<file path="src/rtl/serial_parallel_rx.sv">
// serial_parallel_rx
// Recovers bytes from a 1-bit MSB-first stream in the clk_32f domain.
// It searches for the comma idle symbol at any bit offset. It then confirms
// byte alignment over BC_COUNT consecutive boundary commas. Once locked, it
// presents every non-comma byte on data_out with valid_out for one byte time.

module serial_parallel_rx #(
  parameter logic [7:0]  COMMA    = 8'hBC,
  parameter int unsigned BC_COUNT = 4
) (
  input  logic       clk_32f,
  input  logic       reset,
  input  logic       data_in,
  output logic [7:0] data_out,
  output logic       valid_out,
  output logic       active
);

  localparam int unsigned BCW = $clog2(BC_COUNT + 1);

  typedef enum logic [1:0] {
    ST_SEARCH = 2'd0,
    ST_ALIGN  = 2'd1,
    ST_ACTIVE = 2'd2
  } state_t;

  state_t         state_r;
  state_t         state_nxt_s;

  logic [7:0]     shreg_r;
  logic [2:0]     bit_cnt_r;
  logic [2:0]     bit_cnt_nxt_s;
  logic [BCW-1:0] bc_cnt_r;
  logic [BCW-1:0] bc_cnt_nxt_s;
  logic [BCW-1:0] bc_inc_s;

  logic [7:0]     data_out_r;
  logic           valid_out_r;
  logic           active_r;
  logic [7:0]     data_out_nxt_s;
  logic           valid_out_nxt_s;
  logic           active_nxt_s;

  logic [7:0]     word_s;
  logic           is_comma_s;
  logic           boundary_s;

  // Current byte window, including the bit sampled on this edge
  always_comb begin
    word_s     = {shreg_r[6:0], data_in};
    is_comma_s = (word_s == COMMA);
    boundary_s = (bit_cnt_r == 3'd7);
    bc_inc_s   = bc_cnt_r + BCW'(1);
  end

  // State register
  always_ff @(posedge clk_32f or negedge reset) begin
    if (!reset) begin
      state_r <= ST_SEARCH;
    end else begin
      state_r <= state_nxt_s;
    end
  end

  // Next-state logic, including the bit-phase and comma counters
  always_comb begin
    state_nxt_s   = state_r;
    bit_cnt_nxt_s = bit_cnt_r + 3'd1;
    bc_cnt_nxt_s  = bc_cnt_r;
    case (state_r)
      ST_SEARCH: begin
        if (is_comma_s) begin
          // A hit fixes the byte phase: this edge held the comma's LSB
          bit_cnt_nxt_s = 3'd0;
          bc_cnt_nxt_s  = BCW'(1);
          if (BC_COUNT == 1) begin
            state_nxt_s = ST_ACTIVE;
          end else begin
            state_nxt_s = ST_ALIGN;
          end
        end else begin
          state_nxt_s = ST_SEARCH;
        end
      end
      ST_ALIGN: begin
        if (boundary_s) begin
          if (is_comma_s) begin
            bc_cnt_nxt_s = bc_inc_s;
            if (bc_inc_s == BCW'(BC_COUNT)) begin
              state_nxt_s = ST_ACTIVE;
            end else begin
              state_nxt_s = ST_ALIGN;
            end
          end else begin
            // Straddling false hit or broken idle run: hunt again
            bc_cnt_nxt_s = {BCW{1'b0}};
            state_nxt_s  = ST_SEARCH;
          end
        end else begin
          state_nxt_s = ST_ALIGN;
        end
      end
      ST_ACTIVE: begin
        state_nxt_s = ST_ACTIVE;
      end
      default: begin
        state_nxt_s   = ST_SEARCH;
        bit_cnt_nxt_s = 3'd0;
        bc_cnt_nxt_s  = {BCW{1'b0}};
      end
    endcase
  end

  // Output logic: next values of the registered outputs
  always_comb begin
    data_out_nxt_s  = data_out_r;
    valid_out_nxt_s = valid_out_r;
    active_nxt_s    = (state_nxt_s == ST_ACTIVE);
    case (state_r)
      ST_ACTIVE: begin
        if (boundary_s) begin
          if (is_comma_s) begin
            // Idle byte: drop valid, keep the last payload visible
            valid_out_nxt_s = 1'b0;
          end else begin
            data_out_nxt_s  = word_s;
            valid_out_nxt_s = 1'b1;
          end
        end else begin
          valid_out_nxt_s = valid_out_r;
        end
      end
      ST_SEARCH, ST_ALIGN: begin
        valid_out_nxt_s = 1'b0;
      end
      default: begin
        valid_out_nxt_s = 1'b0;
      end
    endcase
  end

  // Shift register and byte-phase / comma counters
  always_ff @(posedge clk_32f or negedge reset) begin
    if (!reset) begin
      shreg_r   <= 8'h00;
      bit_cnt_r <= 3'd0;
      bc_cnt_r  <= {BCW{1'b0}};
    end else begin
      shreg_r   <= word_s;
      bit_cnt_r <= bit_cnt_nxt_s;
      bc_cnt_r  <= bc_cnt_nxt_s;
    end
  end

  // Registered outputs
  always_ff @(posedge clk_32f or negedge reset) begin
    if (!reset) begin
      data_out_r  <= 8'h00;
      valid_out_r <= 1'b0;
      active_r    <= 1'b0;
    end else begin
      data_out_r  <= data_out_nxt_s;
      valid_out_r <= valid_out_nxt_s;
      active_r    <= active_nxt_s;
    end
  end

  assign data_out  = data_out_r;
  assign valid_out = valid_out_r;
  assign active    = active_r;

endmodule

</file>
<file path="config.mk">
export PLATFORM = asap7
export DESIGN_NAME = serial_parallel_rx
export DESIGN_NICKNAME = d
export VERILOG_FILES = /design/src/rtl/serial_parallel_rx.sv
export SDC_FILE = /design/constraint.sdc
export NUM_CORES = 1
export LEC_CHECK = 0
export BUFFER_PORTS_ARGS = -buffer_cell BUFx4_ASAP7_75t_R
export CORE_MARGIN = 1
export CORE_UTILIZATION = 45
export CORNER = TC
export DETAILED_ROUTE_END_ITERATION = 8
export GPL_ROUTABILITY_DRIVEN = 0
export GPL_TIMING_DRIVEN = 0
export HOLD_SLACK_MARGIN = 5.0
export MAX_ROUTING_LAYER = M5
export PLACE_DENSITY = 0.69
export SLEW_MARGIN = 40
export SYNTH_ARGS = -nofsm -noshare
export SYNTH_HDL_FRONTEND = slang
export SYNTH_SLANG_ARGS = --single-unit
</file>
<file path="constraint.sdc">
# times in ps, capacitances in fF
create_clock -name clk_32f -period 265 [get_ports clk_32f]
set_input_delay 26.5 -clock clk_32f [delete_from_list [all_inputs] [get_ports clk_32f]]
set_output_delay 26.5 -clock clk_32f [all_outputs]
set_load 0.5 [all_outputs]
</file>
Word-level counts from Yosys, hierarchy flattened
Index checks and enable logic that the tools add are counted.
{"block": "word_totals", "mem_count": 0, "latch_bits": 0, "ff_bits": 25, "ramBits": 0, "mem_bits_ro": 0, "word_cells": 38, "out_inout_bits": 10}
{"block": "op_classes", "n_shift": 0, "add_sub_neg": 2, "bitwise": 2, "n_mux": 14, "div": 0, "reduce_logical": 4, "n_eq_ne": 9, "magnitude_cmp": 0, "mul": 0}
{"op": "$mux 3", "count": 4}
{"op": "$pmux 3 s3", "count": 1}
{"op": "$eq 8x8->1 const B", "count": 1}
{"op": "$add 3x1->3 const B", "count": 2}
{"op": "$eq 3x3->1 const B", "count": 2}
{"op": "$mux 2", "count": 3}
{"op": "$ne 2x2->1 const B", "count": 3}
{"op": "$pmux 2 s3", "count": 1}
{"op": "$pmux 3 s2", "count": 1}
{"op": "$reduce_and 3->1", "count": 2}
{"op": "$eq 2x2->1 const B", "count": 2}
{"op": "$mux 1", "count": 4}
{"op": "$eq 2x1->1 const B", "count": 1}
{"op": "$logic_not 2->1", "count": 1}
{"op": "$not 1->1", "count": 2}
{"op": "$reduce_or 2->1", "count": 1}

Logic depth before layout (Yosys ltp)
{"block": "depth", "word_depth": 7, "depth_mapped": 5, "ltp_nobuf": 4}

Worst setup path after synthesis
OpenSTA, ideal clock, no wires.
{"block": "synth_timing", "path_kind": "reg-to-reg", "start": "reg bit_cnt_r[0]", "end": "reg data_out_r[1] (netlist: data_out[1])", "n_path_buf": 1, "path_stages_with_launch": 6, "t_required_ps": 240.9, "setup_time_ps": 24.1, "arrival_ps": 205.3, "synth_period_minus_slack_ps": 229.5, "slack_ps": 35.5, "path_cell_list": "DFFASRHQNx1 > NOR3x1 > AND3x1 > BUFx3 > OA211x2 > AOI21x1"}
{"block": "synth_between", "elab_chain_len": 2}
{"item": "start: declaration", "line": "31", "source": "logic [2:0] bit_cnt_r;"}
{"item": "start signal: assignment", "line": "150", "source": "bit_cnt_r <= bit_cnt_nxt_s;"}
{"item": "$eq 3x3->1", "line": "52", "source": "boundary_s = (bit_cnt_r == 3'd7);"}
{"item": "$reduce_and 3->1 (no source line)"}
{"item": "end signal: assignment", "line": "162", "source": "data_out_r <= data_out_nxt_s;"}
{"item": "end: declaration", "line": "37", "source": "logic [7:0] data_out_r;"}
Every way passes these cells.
A chain may end at the register's enable or synchronous reset.

Final worst setup path
{"block": "layout_timing", "start": "reg bit_cnt_r[0]", "end": "reg data_out_r[2] (netlist: data_out[2])"}
Same word-level chain as after synthesis.

==> results.yml <==
worst_setup_path:
  worst_setup_path_start_kind: "register"
  path_common_cell: "OA21x2"
  slowest_stage: "DFFASRHQNx1"
  crit_chain: "NOR3x1 > AND3x1 > BUFx3 > OA21x2 > OA21x2"
  arrival_ps: 285
  cp-end-kind: "register"
  worstPathRequired_ps: 298
  worstSetupPathType: "register to register"
  critical_path_peak_fanout: 10
  max_stage_delay_ps: 83
layout:
  layout.cell_area.non_filler_um2: 21.5
  utilization_pct: 58.8
  nNetsFinal: 160
  area_growth_pct: 23.0
  final_layout_size_suffix_gt1_share_pct: 32.9
  diodes: 0
  fillers: 198
logic_synthesis:
  ys_ff_latch: 24
  syn_area_um2: 17.5
  synthCells: 113
  yosys_warnings: 1
  ys_types: 29
  postSynthAreaPerCell_um2: 0.155
  ys_seq_area_share_pct: 52.1
die:
  die_h_um: 8.23
  core-area_um2: 36.6
  die_x_um: 8.23
  start_util_pct: 47.8
  dieArea_um2: 67.7
  rows: 22
  pin_count: 13
timing:
  skew_ps: 4.46
  max_freq_mhz: 3970
  hold_viol: 0
  min_period_ps: 252
  tightestPinTransition_ps: 103
  finalSetupViolations: 0
  post-route-period-util_pct: 95.2
  final.hold.worst_slack_ps: 15.2
  setup_tns_ps: 0
  rsz0062_at_grt: "no"
  slew_headroom_pct: 67.8
  slew_violations: 0
  finalWorstSetupSlack_ps: 12.8
route:
  wl_per_cell_um: 1.46
  drc: 0
  vias: 1182
  route.m4.wl_um: 18
  drt-vias-per-instance: 5.94
  drt_iter0_markers: 33
  routed-wl-m3_um: 148
  ant_nets: 0
  dr.pass1.iters: 2
  wl_m2_um: 118
  drt-total-wl_um: 291
clocking:
  clkTransAtPathRegs_ps: 38
  cts_buffer_depth: 2
  cts_max_level: 1
  cts_tree: "done"
  clkLatencyLatePin_ps: 48
  cts_buffers: 3
  cts_setup_buffers: 0
  root_buffer: "BUFx2"
  cts.sinks: 24
  cts_resized: 0
min_path:
  min_path_type: "primary input to register"
place:
  dp_hpwl_um: 209
  postPlaceCellArea_um2: 21.0
  io_buffers: 12
  pre_cts_slack_ps: 20.0
grt:
  grtUsageTotal_pct: 7.42
  grt_pass1_wl_um: 496
  grt-ovfl-total: 0
  grt_start_max_net_pins: 25
  grt_pass1_vias: 1118
power_and_ir_drop:
  p_per_area_nw_per_um2: 6610
  ir_drop_uv: 1940
  p_leak_nw: 15.5
outcome:
  status: "finished, final reports clean"
run:
  cap_viol_max_count: 0
[cell usage in the layout, fill, tap and decap left out, drive strengths merged]
cell / instances
BUF: 25
DFFASRHQN: 24
TIEHI: 24
INV: 21
AND4: 7
OA21: 7
OA211: 6
NAND2: 5
OR4: 5
OR3: 4
AND3: 4
NOR2: 3
AND2: 3
AOI21: 3
OA31: 2
AO31: 2
OAI21: 2
AO32: 1
OAI22: 1
OR2: 1
XOR2: 1
NOR3: 1
AND5: 1
AO22: 1
AO21: 1
[cells in the mapped netlist]
cell / instances / share of area, %
OR3x1: 4 / 2.0
NOR3x1: 1 / 0.92
AND4x1: 7 / 4.1
OA211x2: 6 / 4.0
AO22x1: 1 / 0.75
XOR2x2: 1 / 0.92
BUFx3: 3 / 1.5
OA31x2: 2 / 2.5
AO21x1: 1 / 0.50
AND3x1: 4 / 2.0
OR4x2: 1 / 0.67
OAI22x1: 1 / 0.83
AND2x2: 3 / 1.5
AND5x1: 1 / 0.67
OR4x1: 4 / 2.3
OA21x2: 7 / 4.1
BUFx2: 2 / 0.83
TIEHIx1: 1 / 0.25
DFFASRHQNx1: 24 / 52
AOI21x1: 3 / 2.0
OAI21x1: 2 / 1.3
AO32x1: 1 / 0.67
AO31x2: 2 / 2.7
OR2x2: 1 / 0.50
BUFx6f: 1 / 0.83
NAND2x1: 5 / 2.5
INVx1: 18 / 4.5
INVx2: 3 / 1.0
NOR2x1: 3 / 1.5
[logic make-up (layout without fill, tap and decap cells)]
kind of cell,Yosys count,after routing,synth area share [%]
simple gates,34,34,18.7
xor+xnor,1,1,0.918
other cells,1,24,0.250
compound gates,26,26,19.4
flops,24,24,52.1
buf+inv,27,46,8.68
[layout make-up]
class / instances / area (um2) / share of cell area [%]
plain buffers: 6 / 0.554 / 2.58
clock buffers: 3 / 0.219 / 1.02
inverters: 21 / 0.962 / 4.48
multi-input cells: 61 / 6.81 / 31.7
flip-flops and latches: 24 / 9.10 / 42.3
well taps: 44 / 1.28 / 5.97
tie cells: 24 / 1.05 / 4.88
repair buffers: 16 / 1.52 / 7.06
[worst max-delay path, delay by kind of cell (launching register included)]
family	cells	cell delay (ps)
flip-flops	1	83
AND/OR/NAND/NOR	2	64
AO/OA/AOI/OAI	2	60
buffers and inverters	1	29
[repair_timing]
item | CTS | global route
setup endpoints to repair | 0 | 0
hold buffers | 4 | 0
hold endpoints to repair | 25 | 0
[sequential cells by signal, summed over array words and instances, names as in the netlist]
name,flops
shreg_r,7
active,1
data_out,8
bc_cnt_r,3
state_r,1
valid_out,1
bit_cnt_r,3
[report_power, final]
part / internal, mW / switching, mW / leakage (nW)
registers: 0.0817 / 0.00258 / 4.19
clock network: 0.0119 / 0.0300 / 0.205
logic: 0.00687 / 0.00898 / 11.1
total: 0.100 / 0.0416 / 15.5
[final timing paths]
path | cells past startpoint | from | slack [ps] | to
max in group asynchronous | 3 | reset | 214 | shreg_r[5]
min | 3 | data_in | 15 | shreg_r[0]
min reg2reg | 1 | shreg_r[5] | 55 | shreg_r[6]
max reg2reg | 5 | bit_cnt_r[0] | 13 | data_out[2]
max | 5 | bit_cnt_r[0] | 13 | data_out[2]
min in group asynchronous | 3 | reset | 24 | data_out[5]
[per-layer routing]
layer	vias up	track usage, %	share of wire [%]
M1	447	-	-
M2	672	13.4	41
M3	55	11.3	51
M4	8	1.29	6.2
M5	0	1.87	2.1
M6	0	-	0
M7	-	-	0
[metrics by stage]
stage               power, mW  instances
floorplan              0.0946        136
detailed placement      0.102        192
CTS                     0.143        199
global placement        0.102        192
finish                  0.142        199
global route            0.148        199
(Power assumes the default switching activity.)
